==> src/rtl/imem_loader_pkg.sv <==
// Shared types and constants for the instruction memory boot loader.
package imem_loader_pkg;

  typedef enum logic [2:0] {
    IDLE,
    LEN0,
    LEN1,
    DATA,
    CSUM,
    DONE,
    ERR
  } state_t;

  localparam int BYTES_PER_WORD = 4;
  localparam int WORD_SHIFT     = 2;

  typedef logic [15:0] len_t;

endpackage

==> src/rtl/word_assembler.sv <==
// Collects four LSB-first bytes into a 32-bit word and emits a registered
// one-cycle strobe in the cycle after the fourth byte is accepted.
module word_assembler
  import imem_loader_pkg::*;
(
  input  logic        clk,
  input  logic        rst,
  input  logic        clear,
  input  logic        en,
  input  logic [7:0]  byte_in,
  output logic [31:0] word,
  output logic        word_valid,
  output logic        word_last
);

  localparam logic [1:0] LastLane = 2'(BYTES_PER_WORD - 1);

  logic [1:0]  lane_reg;
  logic [23:0] sr_reg;
  logic [31:0] word_reg;
  logic        valid_reg;

  assign word_last  = en & (lane_reg == LastLane);
  assign word       = word_reg;
  assign word_valid = valid_reg;

  always_ff @(posedge clk or posedge rst) begin
    if (rst) begin
      lane_reg  <= '0;
      sr_reg    <= '0;
      word_reg  <= '0;
      valid_reg <= 1'b0;
    end else begin
      valid_reg <= word_last;
      if (clear) begin
        lane_reg <= '0;
      end else if (en) begin
        lane_reg <= lane_reg + 2'd1;
        // Newest byte enters at the top so b0 ends up in the low lane.
        sr_reg   <= {byte_in, sr_reg[23:8]};
        if (word_last) begin
          word_reg <= {byte_in, sr_reg};
        end
      end
    end
  end

endmodule

==> src/rtl/imem_loader.sv <==
// Frame parser for the boot image: length header, data words, XOR checksum.
// Holds the core in reset until a checksum-valid image has been written.
module imem_loader
  import imem_loader_pkg::*;
#(
  parameter int NumInst = 32
) (
  input  logic        clk,
  input  logic        rst,
  input  logic        start,
  input  logic [7:0]  byte_in,
  input  logic        byte_valid,
  output logic        byte_ready,
  output logic        imem_we,
  output logic [31:0] imem_addr,
  output logic [31:0] imem_wdata,
  output logic        core_rst,
  output logic        done,
  output logic        error
);

  localparam int   IdxW   = $clog2(NumInst + 1);
  localparam len_t MaxLen = len_t'(NumInst);

  state_t          state_reg, state_next;
  len_t            len_reg;
  logic [7:0]      len_lo_reg;
  logic [IdxW-1:0] idx_reg;
  logic [7:0]      xor_reg;
  logic [31:0]     addr_reg;

  logic xfer, begin_load, data_en, word_last, last_word;
  len_t count, idx_ext;

  assign byte_ready = (state_reg == LEN0) || (state_reg == LEN1) ||
                      (state_reg == DATA) || (state_reg == CSUM);
  assign core_rst   = (state_reg != DONE);
  assign done       = (state_reg == DONE);
  assign error      = (state_reg == ERR);

  assign xfer       = byte_valid & byte_ready;
  assign begin_load = start & ((state_reg == IDLE) || (state_reg == DONE) ||
                               (state_reg == ERR));
  assign data_en    = xfer & (state_reg == DATA);
  assign count      = {byte_in, len_lo_reg};
  assign idx_ext    = len_t'(idx_reg);
  assign last_word  = ((idx_ext + 16'd1) == len_reg);
  assign imem_addr  = addr_reg;

  word_assembler u_asm (
    .clk        (clk),
    .rst        (rst),
    .clear      (begin_load),
    .en         (data_en),
    .byte_in    (byte_in),
    .word       (imem_wdata),
    .word_valid (imem_we),
    .word_last  (word_last)
  );

  always_comb begin
    state_next = state_reg;
    case (state_reg)
      IDLE, DONE, ERR: if (start) state_next = LEN0;
      LEN0:            if (xfer) state_next = LEN1;
      LEN1: begin
        if (xfer) begin
          if (count == '0)         state_next = CSUM;
          else if (count > MaxLen) state_next = ERR;
          else                     state_next = DATA;
        end
      end
      DATA:            if (word_last && last_word) state_next = CSUM;
      CSUM:            if (xfer) state_next = (byte_in == xor_reg) ? DONE : ERR;
      default:         state_next = IDLE;
    endcase
  end

  always_ff @(posedge clk or posedge rst) begin
    if (rst) begin
      state_reg  <= IDLE;
      len_reg    <= '0;
      len_lo_reg <= '0;
      idx_reg    <= '0;
      xor_reg    <= '0;
      addr_reg   <= '0;
    end else begin
      state_reg <= state_next;
      if (begin_load) begin
        idx_reg <= '0;
        xor_reg <= '0;
      end else if (xfer) begin
        xor_reg <= xor_reg ^ byte_in;
        if (state_reg == LEN0) len_lo_reg <= byte_in;
        if (state_reg == LEN1) len_reg    <= count;
        // Address is latched alongside the word so it is valid with imem_we.
        if (word_last) begin
          addr_reg <= 32'(idx_reg) << WORD_SHIFT;
          idx_reg  <= idx_reg + 1'b1;
        end
      end
    end
  end

endmodule

==> config.mk <==
export PLATFORM = asap7
export DESIGN_NAME = imem_loader
export DESIGN_NICKNAME = d
export VERILOG_FILES = /design/src/rtl/imem_loader_pkg.sv /design/src/rtl/word_assembler.sv /design/src/rtl/imem_loader.sv
export SDC_FILE = /design/constraint.sdc
export NUM_CORES = 1
export LEC_CHECK = 0
export ABC_AREA = 1
export BUFFER_PORTS_ARGS = -buffer_cell BUFx2_ASAP7_75t_R
export CAP_MARGIN = 20
export CORE_MARGIN = 0.5
export CORE_UTILIZATION = 32
export CORNER = TC
export DETAILED_ROUTE_END_ITERATION = 10
export GPL_ROUTABILITY_DRIVEN = 0
export PLACE_DENSITY_LB_ADDON = 0.15
export RECOVER_POWER = 25
export SLEW_MARGIN = 10
export SYNTH_ARGS = -nofsm -noshare
export SYNTH_HDL_FRONTEND = slang
export SYNTH_SLANG_ARGS = --single-unit
export TNS_END_PERCENT = 10
==> constraint.sdc <==
# times in ps, capacitances in fF
create_clock -name clk -period 460 [get_ports clk]
set_input_delay 92 -clock clk [delete_from_list [all_inputs] [get_ports clk]]
set_output_delay 92 -clock clk [all_outputs]
set_load 10 [all_outputs]
==> asap7_excerpts/config.mk <==
# Some lines of asap7/config.mk
# The design's config.mk overrides what is set with ?=.
export DONT_USE_CELLS          = *x1p*_ASAP7* *xp*_ASAP7*
export DONT_USE_CELLS          += SDF* ICG*
export IO_PLACER_H             ?= M4
export IO_PLACER_V             ?= M5
export PLACE_DENSITY ?= 0.60
export MIN_ROUTING_LAYER       ?= M2
export MIN_CLK_ROUTING_LAYER   ?= M4
export MAX_ROUTING_LAYER       ?= M7
==> asap7_excerpts/tech.lef <==
# Some lines of asap7/lef/asap7_tech_1x_201209.lef
LAYER M2
  TYPE ROUTING ;
  DIRECTION HORIZONTAL ;
  WIDTH 0.018 ;
  PITCH 0.045 0.036 ;
END M2
LAYER M3
  TYPE ROUTING ;
  DIRECTION VERTICAL ;
  PITCH 0.036 ;
  WIDTH 0.018 ;
END M3
LAYER M4
  TYPE ROUTING ;
  DIRECTION HORIZONTAL ;
  PITCH 0.048 ;
  WIDTH 0.024 ;
END M4
LAYER M5
  TYPE ROUTING ;
  DIRECTION VERTICAL ;
  PITCH 0.048 ;
  WIDTH 0.024 ;
END M5
LAYER M6
  TYPE ROUTING ;
  DIRECTION HORIZONTAL ;
  PITCH 0.064 ;
  WIDTH 0.032 ;
END M6
LAYER M7
  TYPE ROUTING ;
  DIRECTION VERTICAL ;
  PITCH 0.064 ;
  WIDTH 0.032 ;
  TYPE ROUTING ;
  DIRECTION VERTICAL ;
END M7
# Some lines of asap7/lef/asap7sc7p5t_28_R_1x_220121a.lef
SITE asap7sc7p5t
  CLASS CORE ;
  SIZE 0.054 BY 0.270 ;
END asap7sc7p5t
==> asap7_excerpts/setRC.tcl <==
# Some lines of asap7/setRC.tcl
# kohm/um and fF/um, for estimates until the routed wires are extracted.
set_layer_rc -layer M2 -resistance 4.62311E-02 -capacitance 1.84542E-01
set_layer_rc -layer M3 -resistance 3.63251E-02 -capacitance 1.53955E-01
set_layer_rc -layer M4 -resistance 2.03083E-02 -capacitance 1.89434E-01
set_layer_rc -layer M5 -resistance 1.93005E-02 -capacitance 1.71593E-01
set_layer_rc -layer M6 -resistance 1.18619E-02 -capacitance 1.76146E-01
set_layer_rc -layer M7 -resistance 1.25311E-02 -capacitance 1.47030E-01
set_wire_rc -signal -resistance 3.23151E-02 -capacitance 1.73323E-01
set_wire_rc -clock -resistance 5.13971E-02 -capacitance 1.44549E-01
==> asap7_excerpts/cells.lib <==
/* Parts of the Liberty data used for synthesis and timing (excerpt, values as in the source). It
   holds, for a selection of cell families, the type with the most instances after synthesis of run
   1. Some cells of the worst setup path after layout of run 1 are included. Delay tables are given
   for some arcs of that path, cut to the rows and columns near its slews and loads. Units and
   nominal conditions, the same in each file, are given once. Other cells, attributes and tables are
   omitted. */
/* asap7/lib/NLDM/asap7sc7p5t_AO_RVT_TT_nldm_211120.lib.gz */
library (asap7sc7p5t_AO_RVT_TT_nldm_211120) {
  delay_model : table_lookup;
  capacitive_load_unit (1,ff);
  leakage_power_unit : "1pW";
  time_unit : "1ps";
  voltage_unit : "1V";
  input_threshold_pct_fall : 50;
  input_threshold_pct_rise : 50;
  nom_temperature : 25;
  nom_voltage : 0.7;
  output_threshold_pct_fall : 50;
  output_threshold_pct_rise : 50;
  slew_lower_threshold_pct_fall : 10;
  slew_lower_threshold_pct_rise : 10;
  slew_upper_threshold_pct_fall : 90;
  slew_upper_threshold_pct_rise : 90;
  operating_conditions (PVT_0P7V_25C) {
    process : 1;
    temperature : 25;
    voltage : 0.7;
  }
  cell (AO21x1_ASAP7_75t_R) {
    area : 0.08748;
    leakage_power () {
      value : 121.333;
    }
    pin (Y) {
      direction : output;
      function : "(A1 * A2) + (B)";
    }
    pin (A1) {
      direction : input;
      capacitance : 0.556025;
      rise_capacitance : 0.556025;
      fall_capacitance : 0.547479;
    }
    pin (A2) {
      direction : input;
      capacitance : 0.57002;
      rise_capacitance : 0.57002;
      fall_capacitance : 0.56961;
    }
    pin (B) {
      direction : input;
      capacitance : 0.570737;
      rise_capacitance : 0.56451;
      fall_capacitance : 0.570737;
    }
  }
}
/* asap7/lib/NLDM/asap7sc7p5t_INVBUF_RVT_TT_nldm_220122.lib.gz */
library (asap7sc7p5t_INVBUF_RVT_TT_nldm_211120) {
  lu_table_template (delay_template_7x7_x1) {
    variable_1 : input_net_transition;
    variable_2 : total_output_net_capacitance;
  }
  cell (BUFx2_ASAP7_75t_R) {
    area : 0.0729;
    leakage_power () {
      value : 136.426;
    }
    pin (Y) {
      direction : output;
      function : "A";
      timing () {
        related_pin : "A";
        timing_sense : positive_unate;
        timing_type : combinational;
        cell_rise (delay_template_7x7_x1) {
          index_1 ("40, 80");
          index_2 ("2.88, 5.76, 11.52");
          values ( \
            "31.04, 37.1229, 48.6769", \
            "38.488, 44.615, 56.2311" \
          );
        }
      }
    }
    pin (A) {
      direction : input;
      capacitance : 0.534279;
      rise_capacitance : 0.534279;
      fall_capacitance : 0.53423;
    }
  }
  cell (INVx1_ASAP7_75t_R) {
    area : 0.04374;
    leakage_power () {
      value : 51.1588;
    }
    pin (Y) {
      direction : output;
      function : "!A";
    }
    pin (A) {
      direction : input;
      capacitance : 0.619928;
      rise_capacitance : 0.619928;
      fall_capacitance : 0.619647;
    }
  }
  cell (INVx2_ASAP7_75t_R) {
    area : 0.05832;
    pin (Y) {
      direction : output;
      function : "!A";
      timing () {
        related_pin : "A";
        timing_sense : negative_unate;
        timing_type : combinational;
        cell_rise (delay_template_7x7_x1) {
          index_1 ("40, 80, 160");
          index_2 ("1.44, 2.88, 5.76");
          values ( \
            "14.8689, 20.0835, 27.8112", \
            "20.0249, 27.2426, 38.1003", \
            "27.0267, 36.9854, 52.263" \
          );
        }
      }
    }
    pin (A) {
      direction : input;
      capacitance : 1.19281;
      rise_capacitance : 1.19281;
      fall_capacitance : 1.19161;
    }
  }
}
/* asap7/lib/NLDM/asap7sc7p5t_SEQ_RVT_TT_nldm_220123.lib */
library (asap7sc7p5t_SEQ_RVT_TT_nldm_220123) {
  lu_table_template (delay_template_7x7) {
    variable_1 : input_net_transition;
    variable_2 : total_output_net_capacitance;
  }
  cell (DFFASRHQNx1_ASAP7_75t_R) {
    area : 0.37908;
    leakage_power () {
      value : 288.555;
    }
    pin (QN) {
      direction : output;
      function : "IQN";
      timing () {
        related_pin : "CLK";
        timing_sense : non_unate;
        timing_type : rising_edge;
        cell_fall (delay_template_7x7) {
          index_1 ("20, 40, 80");
          index_2 ("5.76, 11.52");
          values ( \
            "85.7377, 107.359", \
            "91.4094, 113.046", \
            "99.6339, 121.274" \
          );
        }
      }
    }
    pin (CLK) {
      direction : input;
      capacitance : 0.462899;
      rise_capacitance : 0.462899;
      fall_capacitance : 0.461096;
    }
    pin (D) {
      direction : input;
      capacitance : 0.561679;
      rise_capacitance : 0.561679;
      fall_capacitance : 0.558755;
    }
    pin (RESETN) {
      direction : input;
      capacitance : 0.73979;
      rise_capacitance : 0.73979;
      fall_capacitance : 0.737324;
    }
    pin (SETN) {
      direction : input;
      capacitance : 1.07945;
      rise_capacitance : 1.07724;
      fall_capacitance : 1.07945;
    }
    ff (IQN,IQNN) {
      clear : "!SETN";
      clocked_on : "CLK";
      next_state : "!D";
      preset : "!RESETN";
    }
  }
}
/* asap7/lib/NLDM/asap7sc7p5t_SIMPLE_RVT_TT_nldm_211120.lib.gz */
library (asap7sc7p5t_SIMPLE_RVT_TT_nldm_211120) {
  lu_table_template (delay_template_7x7_x1) {
    variable_1 : input_net_transition;
    variable_2 : total_output_net_capacitance;
  }
  cell (AND3x1_ASAP7_75t_R) {
    area : 0.08748;
    pin (Y) {
      direction : output;
      function : "(A * B * C)";
      timing () {
        related_pin : "A";
        timing_sense : positive_unate;
        timing_type : combinational;
        cell_rise (delay_template_7x7_x1) {
          index_1 ("10, 20, 40");
          index_2 ("1.44, 2.88, 5.76");
          values ( \
            "27.0287, 33.423, 45.264", \
            "29.7847, 36.242, 48.0587", \
            "34.7693, 41.3084, 53.1461" \
          );
        }
      }
    }
    pin (A) {
      direction : input;
      capacitance : 0.589755;
      rise_capacitance : 0.589102;
      fall_capacitance : 0.589755;
    }
    pin (B) {
      direction : input;
      capacitance : 0.553015;
      rise_capacitance : 0.553015;
      fall_capacitance : 0.541101;
    }
    pin (C) {
      direction : input;
      capacitance : 0.55229;
      rise_capacitance : 0.55229;
      fall_capacitance : 0.539277;
    }
  }
  cell (NOR2x1_ASAP7_75t_R) {
    area : 0.08748;
    leakage_power () {
      value : 82.0628;
    }
    pin (Y) {
      direction : output;
      function : "(!A * !B)";
    }
    pin (A) {
      direction : input;
      capacitance : 1.00136;
      rise_capacitance : 0.963743;
      fall_capacitance : 1.00136;
    }
    pin (B) {
      direction : input;
      capacitance : 1.01718;
      rise_capacitance : 1.01718;
      fall_capacitance : 1.01471;
    }
  }
}
# Use of the excerpt's cells after synthesis of run 1

Cells by type:

| cell                          | count | total area (sq um) |
|---|---|---|
| DFFASRHQNx1                   | 106   | 40.182 |
| INVx1                         | 104   | 4.549 |
| NOR2x1                        | 87    | 7.611 |
| AO21x1                        | 74    | 6.474 |
| BUFx2                         | 48    | 3.499 |
| AND3x1                        | 13    | 1.137 |
| INVx2                         | 6     | 0.350 |
| types not in the excerpt (23) | 130   | 15.790 |
| all cells                     | 568   | 79.592 |

# Slew, load and delay along the final worst setup path of run 1

With extracted wires. A load is pins plus wire; the timer also models wire resistance, so a delay can differ from the table's value at that load.

Kind: register to output
Clock arrival at the launching flip-flop: 66.7 ps

Arc by arc:

| cell        | pins      | transitions  | input wire delay (ps) | input transition (ps) | fanout | output load (fF) | arc delay (ps) |
|---|---|---|---|---|---|---|---|
| DFFASRHQNx1 | CLK -> QN | rise -> fall | 0.0                   | 29.6                  | 5      | 5.97             | 88.8 |
| INVx2       | A -> Y    | fall -> rise | 1.0                   | 59.6                  | 5      | 4.04             | 27.2 |
| AND3x1      | A -> Y    | rise -> rise | 0.3                   | 33.0                  | 4      | 4.18             | 44.8 |
| NOR2x1      | A -> Y    | rise -> fall | 0.3                   | 44.0                  | 2      | 1.90             | 24.7 |
| INVx1       | A -> Y    | fall -> rise | 0.1                   | 25.7                  | 9      | 5.78             | 34.2 |
| BUFx2       | A -> Y    | rise -> rise | 0.9                   | 56.7                  | 1      | 10.12            | 48.5 |

Arrival: 338.6 ps
Data required time: 368.0 ps
Setup slack: 29.4 ps

==> results of run 1 <==
==> worst paths after layout <==
| path | from | to | slack (ps) | cells after the start |
|---|---|---|---|---|
| min in group asynchronous | rst | u_asm.sr_reg[7] | 123 | 2 |
| hold reg to reg | len_lo_reg[7] | len_reg[7] | 61 | 1 |
| max in group asynchronous | rst | idx_reg[2] | 114 | 3 |
| setup reg to reg | idx_reg[0] | state_reg[2] | 112 | 10 |
| setup / recovery | state_reg[2] | byte_ready | 29 | 5 |
| hold / removal | byte_in[0] | u_asm.word[24] | 54 | 2 |
==> critical path, delay by kind of cell, from the launching register on <==
family,cells,cell delay (ps)
simple gates,2,69
flops,1,89
buf+inv,3,110
==> layer usage <==
layer / part of all wire, % / up-vias
M5: 2.5 / 0
M1: - / 1889
M7: 0 / -
M2: 45 / 2749
M3: 48 / 163
M6: 0 / 0
M4: 4.9 / 47
==> power groups by stage <==
stage               registers (mW)  clock network [mW]  logic, mW
floorplan                    0.517                   0      0.589
global placement             0.528                   0      0.667
detailed placement           0.529                   0      0.671
CTS                          0.520               0.158      0.673
global route                 0.528               0.165      0.698
finish                       0.519               0.153      0.668
==> stage by stage <==
stage / hold slack [ps] / setup WS [ps] / util, % / total power, mW / instance area (um^2)
global route: 49.60 / 13.05 / 36.98 / 1.391 / 91.01
finish: 53.99 / 29.43 / 36.98 / 1.340 / 91.01
detailed placement: 65.50 / 94.22 / 36.33 / 1.200 / 89.39
CTS: 50.80 / 25.25 / 37.03 / 1.351 / 91.13
global placement: 65.59 / 104.0 / 36.33 / 1.195 / 89.39
floorplan: 60.56 / 85.70 / - / 1.106 / 85.28
==> cell families after synthesis <==
group	after synthesis
compound gates	120
xor+xnor	14
buf+inv	161
flops	106
other cells	2
simple gates	165
==> cell type report <==
type                    count  area share [%]
clock inverters             3          0.2884
clock buffers              12           1.618
repair buffers             61           5.030
inverters                 110           5.383
multi-input cells         299           33.47
flip-flops and latches    106           44.15
well taps                 116           3.717
tie cells                 132           6.344
==> cells in the mapped netlist (10+ instances only) <==
library cell	instances	share of area [%]
AND3x1_ASAP7_75t_R	13	1.4
INVx1_ASAP7_75t_R	104	5.7
AO32x1_ASAP7_75t_R	13	1.9
DFFASRHQNx1_ASAP7_75t_R	106	50
XOR2x2_ASAP7_75t_R	11	2.2
AO21x1_ASAP7_75t_R	74	8.1
NOR2x1_ASAP7_75t_R	87	9.6
OA21x2_ASAP7_75t_R	16	2.1
NAND2x1_ASAP7_75t_R	36	4.0
BUFx2_ASAP7_75t_R	48	4.4
OAI21x1_ASAP7_75t_R	10	1.5
==> flow_summary.yaml, run 1 <==
synth:
  yosysSeqAreaShare_pct: 50.49
  netlist-cell-type-count: 30
  synthCells: 568
  syn-cell-area_um2: 79.59
  syn_area_per_cell_um2: 0.1401
  synth-seq-cells: 106
  synth-compound-area-share_pct: 14.62
  ys_warn_count: 1
  yosys_most_used_dff: "DFFASRHQNx1_ASAP7_75t_R"
  post_synth_xor_area_fraction_pct: 2.876
  yosys.area_share.adder_pct: 0
  synth_comb_area_leader: "simple AND/OR/NAND/NOR gates"
  async_flop_share_pct: 100.0
  synth-simple-area-share_pct: 20.77
clocking:
  tritoncts: "done"
  ctsRootBufferMaster: "BUFx4_ASAP7_75t_R"
  tritoncts_num_sinks: 106
  ctsResizeCount: 0
  number_of_cts_inserted_buffers: 9
  cts_setup_buffers: 0
  clk_transition_reported_paths_ps: 30
  clock_latency_ps: 67
  ctsHtreeMaxLevel: 3
  post_cts_hold_buffer_count: 0
  clockBufferDepth: 2
floorplanning:
  core_region_area_um2: 246.1
  dieWidth_um: 16.77
  floorplan.initialDensity_pct: 32.34
  die-height_um: 16.77
  rows: 58
  die_area_um2: 281.3
  io_pins: 81
layout:
  final_cells: 839
  areaGrowthSynthToFinish_pct: 14.34
  multiInputGateArea_um2: 30.46
  drive_above_1_share_pct: 17.01
  largest_register_ffs: 32
  fillCellCount: 1224
  final-seq-area_um2: 40.18
  finish.net_count: 731
  layout_common_cells: "DFFASRHQNx1_ASAP7_75t_R (106), TIEHIx1_ASAP7_75t_R (106), INVx1_ASAP7_75t_R (104)"
  n_antenna_cell: 0
routing:
  route.detailed.wl_per_inst_um: 1.673
  m3_length_um: 673
  via_per_inst: 5.778
  drt_pass1_iterations: 2
  drt.antenna.violating_nets: 0
  drc: 0
  drt_first_iter_violations: 139
  drt_wl_total_mm: 1.404
  wl_m4_um: 69
  wirelength_m2_um: 625
  via_count: 4848
grt:
  overflow: 0
  grt_use_m3_pct: 12.28
  grt_first_pass_wirelength_mm: 2.297
  globalRoute.busiestLayer: "M2"
  all_layer_global_routing_usage_pct: 6.308
  grt_max_degree: 49
  grt_util_m4_pct: 2.033
  grt_pass1_vias: 4609
  use_m2_pct: 15.39
power_and_ir_drop:
  clkPwrFrac_pct: 11.4
  total_leakage_power_nw: 51.65
  power.share.switching_pct: 45.41
  worst_ir_drop_vdd_uv: 4010
  power_density_nw_per_um2: 14720
  intPower_mw: 0.7313
  power.combinational.fraction_pct: 49.9
  pwr-share-seq_pct: 38.7
  net-switching-power_mw: 0.6085
timing:
  post-route-period-util_pct: 93.60
  max-slew-margin-rel_pct: -21.01
  final_max_slew_viol_count: 46
  endpoints_failing_hold: 0
  minimum_period_implied_by_the_final_worst_setup_slack_ps: 430.6
  final.setup.tns_ps: 0
  setup_viol: 0
  timing.clock.skew_ps: 4.524
  achievable-frequency_ghz: 2.323
  rsz0062_at_grt: "false"
  timing_worst_slew_pin_value_ps: 387.2
placement:
  numPortBuffers: 54
  dpl.hpwl_mm: 1.009
  numPlacedInstances: 824
worst_setup_path:
  setup.worst_path.start_class: "register"
  path_max_fanout: 9
  library_cell_contributing_the_largest_single_delay_on_the_critical_path: "DFFASRHQNx1_ASAP7_75t_R"
  critPathArrivalTime_ps: 339
  required_time_worst_endpoint_ps: 368
  crit_type: "reg2out"
  critical_path.cell_chain: "INVx2 > AND3x1 > NOR2x1 > INVx1 > BUFx2"
  critical_path.max_stage_delay_ps: 89
  crit_path_end_kind: "primary output"
min_path:
  hold_class: "in2reg"
run_status:
  outcome: "finished with violations"
  failing_checks: "slew limit"
job:
  number_of_maximum_capacitance_constraint_violations: 0
Note: power is estimated with default switching activity, not from simulation.
==> run 2, diff against run 1 <==
--- a/config.mk
+++ b/config.mk
@@ -5,7 +5,6 @@
 export SDC_FILE = /design/constraint.sdc
 export NUM_CORES = 1
 export LEC_CHECK = 0
-export ABC_AREA = 1
 export BUFFER_PORTS_ARGS = -buffer_cell BUFx2_ASAP7_75t_R
 export CAP_MARGIN = 20
 export CORE_MARGIN = 0.5
==> flow_summary.yaml, run 2 <==
synth:
  synth.area.top_cells: "DFFASRHQNx1_ASAP7_75t_R (52%), OA21x2_ASAP7_75t_R (8.8%), NAND2x1_ASAP7_75t_R (6.6%), XNOR2x2_ASAP7_75t_R (5.2%), AND2x2_ASAP7_75t_R (4.4%)"
  syn-cell-area_um2: 77.70
  synth-seq-cells: 106
  netlist.area_leader.share_pct: 51.72
  ys_warn_count: 1
  yosys_most_used_dff: "DFFASRHQNx1_ASAP7_75t_R"
  syn_area_per_cell_um2: 0.1512
  synthCells: 514
  yosysSeqAreaShare_pct: 51.72
  synthMostInstantiatedCell: "DFFASRHQNx1_ASAP7_75t_R"
  netlist-cell-type-count: 34
  async_flop_share_pct: 100.0
  synth.top_cells.by_count: "DFFASRHQNx1_ASAP7_75t_R (106), OA21x2_ASAP7_75t_R (67), NAND2x1_ASAP7_75t_R (59)"
  synth_largest_area_cell: "DFFASRHQNx1_ASAP7_75t_R"
placement:
  place_ws_ps: 87.89
  dpl.hpwl_mm: 1.002
  numPlacedInstances: 767
  numPortBuffers: 54
layout:
  n_antenna_cell: 0
  final_cells: 783
  multiInputGateArea_um2: 30.82
  drive_above_1_share_pct: 34.68
  final-seq-area_um2: 40.18
  areaGrowthSynthToFinish_pct: 14.84
  fillCellCount: 1223
  finish.net_count: 676
  largest_register_ffs: 32
  layout_common_cells: "DFFASRHQNx1_ASAP7_75t_R (106), TIEHIx1_ASAP7_75t_R (106), OA21x2_ASAP7_75t_R (67)"
power_and_ir_drop:
  clkPwrFrac_pct: 15.4
  power.share.switching_pct: 43.17
  worst_ir_drop_vdd_uv: 3685
  power.combinational.fraction_pct: 47.1
  totalPowerFinal_mw: 1.082
  pwr-share-seq_pct: 37.5
  total_leakage_power_nw: 62.33
  net-switching-power_mw: 0.4669
  power_density_nw_per_um2: 12120
  intPower_mw: 0.6146
worst_setup_path:
  library_cell_contributing_the_largest_single_delay_on_the_critical_path: "DFFASRHQNx1_ASAP7_75t_R"
  critical_path.cell_chain: "AND2x2 > XNOR2x2 > BUFx2"
  critPathArrivalTime_ps: 311
  crit_type: "reg2out"
  required_time_worst_endpoint_ps: 368
  critical_path.max_stage_delay_ps: 107
  crit_path_end_kind: "primary output"
  crit_buf_inv: 1
  cp_top_family: "flip-flops"
  setup.worst_path.start_class: "register"
  path_max_fanout: 14
floorplanning:
  io_pins: 81
  dieWidth_um: 16.58
  core_region_area_um2: 238.5
  die_area_um2: 275.0
  die-height_um: 16.58
  floorplan.initialDensity_pct: 32.58
  rows: 57
timing:
  post-route-period-util_pct: 87.65
  max-slew-margin-rel_pct: 22.51
  timing.clock.skew_ps: 5.073
  final_max_slew_viol_count: 0
  rsz0062_at_grt: "false"
  setup_viol: 0
  minimum_period_implied_by_the_final_worst_setup_slack_ps: 403.2
  endpoints_failing_hold: 0
  final.setup.tns_ps: 0
  layout_setup_ws_ps: 56.81
  timing_worst_slew_pin_value_ps: 248.0
  achievable-frequency_ghz: 2.480
job:
  number_of_maximum_capacitance_constraint_violations: 0
clocking:
  ctsResizeCount: 0
  post_cts_hold_buffer_count: 0
  cts_setup_buffers: 0
  tritoncts: "done"
  ctsHtreeMaxLevel: 3
  clk_transition_reported_paths_ps: 32
  tritoncts_num_sinks: 106
  clockBufferDepth: 2
  number_of_cts_inserted_buffers: 9
  ctsRootBufferMaster: "BUFx4_ASAP7_75t_R"
  clock_latency_ps: 68
routing:
  via_per_inst: 6.001
  route.detailed.wl_per_inst_um: 1.783
  drt.antenna.violating_nets: 0
  drt_wl_total_mm: 1.396
  drt_first_iter_violations: 61
  via_count: 4699
  drc: 0
  drt_pass1_iterations: 4
min_path:
  hold_class: "in2reg"
grt:
  grt_first_pass_wirelength_mm: 2.264
  all_layer_global_routing_usage_pct: 6.394
  overflow: 0
  grt_pass1_vias: 4404
  grt_max_degree: 53
run_status:
  outcome: "complete, no violations"
run 2: cell count changes in the layout (fill, tap and decap cells not counted), moves of 11 or more:
cell | previous run | this run
AO32x1_ASAP7_75t_R | 13 | 2
AND2x2_ASAP7_75t_R | 1 | 39
AOI21x1_ASAP7_75t_R | 6 | 25
INVx1_ASAP7_75t_R | 104 | 55
NAND2x1_ASAP7_75t_R | 36 | 59
AO21x1_ASAP7_75t_R | 74 | 7
OA21x2_ASAP7_75t_R | 16 | 67
NOR2x1_ASAP7_75t_R | 87 | 4
XNOR2x2_ASAP7_75t_R | 0 | 25
run 2: logic make-up after synthesis:
logic type | Yosys count | synth area share (%)
compound gates | 118 | 16.49
simple gates | 149 | 17.19
buf+inv | 110 | 8.501
xor+xnor | 29 | 5.986
other cells | 2 | 0.1126
flops | 106 | 51.72
run 2: through the flow:
step	hold slack (ps)	cell area [um^2]	util (%)
floorplan	56.02	83.38	-
global placement	59.62	87.33	36.62
detailed placement	58.76	87.33	36.62
CTS	31.32	89.33	37.45
global route	31.60	89.23	37.41
finish	37.54	89.23	37.41
run 2: worst paths after layout:
check / end / start / cells after the start / slack, ps
setup reg to reg: u_asm.word[27] / state_reg[2] / 6 / 91
hold / removal: idx_reg[0] / start / 2 / 38
min in group asynchronous: imem_addr[6] / rst / 2 / 63
hold reg to reg: imem_addr[7] / imem_addr[7] / 1 / 56
max in group asynchronous: len_lo_reg[0] / rst / 3 / 218
setup / recovery: byte_ready / state_reg[1] / 3 / 57
run 2: final cells by class:
type	count	area share (%)
clock inverters	4	0.5229
multi-input cells	296	34.54
repair buffers	61	5.082
well taps	114	3.725
flip-flops and latches	106	45.03
inverters	58	2.908
tie cells	132	6.471
clock buffers	12	1.716
run 2: routing by layer:
metal  wire length (um)  share of wire [%]  global-route usage, %
M2                  617                 44                  15.80
M3                  657                 47                  11.92
M4                   77                5.5                  1.803
M5                   44                3.2                  2.040
M6                    0                  0                      0
M7                    0                  0                      0
run 2: power by group through the flow:
stage               Sequential [mW]  Combinational (mW)  Clock (mW)
finish                        0.405               0.509       0.167
global route                  0.410               0.530       0.179
CTS                           0.406               0.515       0.172
detailed placement            0.415               0.514           0
global placement              0.415               0.511           0
floorplan                     0.406               0.451           0
==> run 3, diff against run 2 <==
--- a/config.mk
+++ b/config.mk
@@ -7,6 +7,8 @@
 export LEC_CHECK = 0
 export BUFFER_PORTS_ARGS = -buffer_cell BUFx2_ASAP7_75t_R
 export CAP_MARGIN = 20
+export CELL_PAD_IN_SITES_DETAIL_PLACEMENT = 1
+export CELL_PAD_IN_SITES_GLOBAL_PLACEMENT = 2
 export CORE_MARGIN = 0.5
 export CORE_UTILIZATION = 32
 export CORNER = TC
==> flow_summary.yaml, run 3 (synthesis results as in run 2) <==
routing:
  drt.antenna.violating_nets: 0
  m3_length_um: 717
  topRoutingLayerUsed: "M5"
  via_per_inst: 6.105
  drt_pass1_iterations: 2
  drc: 0
  route.detailed.wl_per_inst_um: 1.909
  via_count: 4786
  wl_m4_um: 66
  wirelength_m2_um: 666
  drt_wl_total_mm: 1.497
  drt_first_iter_violations: 51
min_path:
  hold_path.startpoint: "start"
  hold_class: "in2reg"
  hold-path-endpoint: "idx_reg[0]"
  min_path_cells: 2
run_status:
  outcome: "finished with violations"
  failing_checks: "capacitance limit, slew limit"
power_and_ir_drop:
  net-switching-power_mw: 0.4686
  power.share.switching_pct: 42.89
  total_leakage_power_nw: 62.96
  totalPowerFinal_mw: 1.092
  power_density_nw_per_um2: 12180
  intPower_mw: 0.6238
  pwr-share-seq_pct: 37.3
  power.combinational.fraction_pct: 47.1
  clkPwrFrac_pct: 15.6
  worst_ir_drop_vdd_uv: 3808
clocking:
  clk_transition_reported_paths_ps: 32
  tritoncts_num_sinks: 106
  clock_latency_ps: 68
  cts_setup_buffers: 0
  post_cts_hold_buffer_count: 0
  ctsRootBufferMaster: "BUFx4_ASAP7_75t_R"
  ctsResizeCount: 0
  ctsHtreeMaxLevel: 3
  number_of_cts_inserted_buffers: 9
  clockBufferDepth: 2
  tritoncts: "done"
worst_setup_path:
  worstReg2RegStart: "state_reg[1]"
  setup.worst_path.start_class: "register"
  crit_path_end_kind: "primary output"
  path_max_fanout: 14
  setup.reg_to_reg.worst_slack_ps: 110
  regToRegEndpoint: "state_reg[1]"
  critPathArrivalTime_ps: 311
  crit_type: "reg2out"
  worst_r2r_path_depth: 6
  required_time_worst_endpoint_ps: 368
placement:
  numPlacedInstances: 768
  numPortBuffers: 54
  place_area_um2: 87.60
  place_ws_ps: 93.04
  dpl.hpwl_mm: 1.052
layout:
  drive_above_1_share_pct: 34.78
  n_antenna_cell: 0
  finalInstanceArea_um2: 89.68
  layout_common_cells: "DFFASRHQNx1_ASAP7_75t_R (106), TIEHIx1_ASAP7_75t_R (106), OA21x2_ASAP7_75t_R (67)"
  largest_register_ffs: 32
  finish.net_count: 677
  final_cells: 784
  multiInputGateArea_um2: 30.82
  fillCellCount: 1411
  final_cell_utilization_of_the_core_pct: 37.60
  areaGrowthSynthToFinish_pct: 15.42
  final-seq-area_um2: 40.18
floorplanning:
  core_region_area_um2: 238.5
  dieWidth_um: 16.58
  die-height_um: 16.58
  io_pins: 81
  floorplan.initialDensity_pct: 32.58
  die_area_um2: 275.0
  rows: 57
grt:
  all_layer_global_routing_usage_pct: 6.816
  overflow: 0
  grt_first_pass_wirelength_mm: 2.405
  grt_pass1_vias: 4719
  grt_max_degree: 62
timing:
  post-route-period-util_pct: 87.68
  final_max_slew_viol_count: 62
  timing_worst_slew_pin_value_ps: 530.1
  max-slew-margin-rel_pct: -65.65
  setup_viol: 0
  timing.clock.skew_ps: 5.629
  layout_setup_ws_ps: 56.66
  hold-worst-slack_ps: 35.17
  endpoints_failing_hold: 0
  final.setup.tns_ps: 0
  rsz0062_at_grt: "false"
  achievable-frequency_ghz: 2.479
  minimum_period_implied_by_the_final_worst_setup_slack_ps: 403.3
job:
  number_of_maximum_capacitance_constraint_violations: 1
run 3: cell types whose count changed in the layout (fill, tap and decap cells not counted):
cell                      change
BUFx10_ASAP7_75t_R            +1
BUFx2_ASAP7_75t_R             -1
BUFx6f_ASAP7_75t_R            +2
CKINVDCx5p33_ASAP7_75t_R      +1
INVx4_ASAP7_75t_R             +2
INVx5_ASAP7_75t_R             -2
INVx6_ASAP7_75t_R             -1
INVx8_ASAP7_75t_R             -1
run 3: worst max-delay path, cell delays in order (launching register included):
cell	delay (ps)
DFFASRHQNx1_ASAP7_75t_R	106
AND2x2_ASAP7_75t_R	42
XNOR2x2_ASAP7_75t_R	48
BUFx2_ASAP7_75t_R	43
run 3: worst max path at each step:
stage	from	endpoint	slack (ps)	cells past startpoint
after global routing	rst	u_asm.sr_reg[1]	43	3
after detailed placement	byte_valid	u_asm.word[5]	93	7
after global placement	byte_valid	u_asm.word[0]	98	7
after floorplan	rst	idx_reg[0]	86	1
final	state_reg[1]	byte_ready	57	3
after CTS	state_reg[1]	byte_ready	54	3
run 3: power by group through the flow:
stage          clock network (mW)  logic, mW  registers (mW)
2_1_floorplan                   0      0.451           0.406
3_3_place_gp                    0      0.515           0.416
3_5_place_dp                    0      0.517           0.417
4_1_cts                     0.175      0.519           0.408
5_1_grt                     0.182      0.534           0.413
6_report                    0.170      0.515           0.407
run 3: layout make-up:
type / count / share of cell area (%)
sequential: 106 / 44.81
inverter: 58 / 2.894
clock buffer: 13 / 1.935
timing repair buffer: 62 / 5.300
clock inverter: 3 / 0.5528
tap: 114 / 3.707
tie: 132 / 6.438
multi-input combinational: 296 / 34.37
run 3: metal layers:
layer | track usage [%] | vias to the layer above
M1 | - | 1790
M2 | 16.30 | 2779
M3 | 13.25 | 158
M4 | 1.676 | 59
M5 | 2.258 | 0
M6 | 0 | 0
M7 | 0 | -
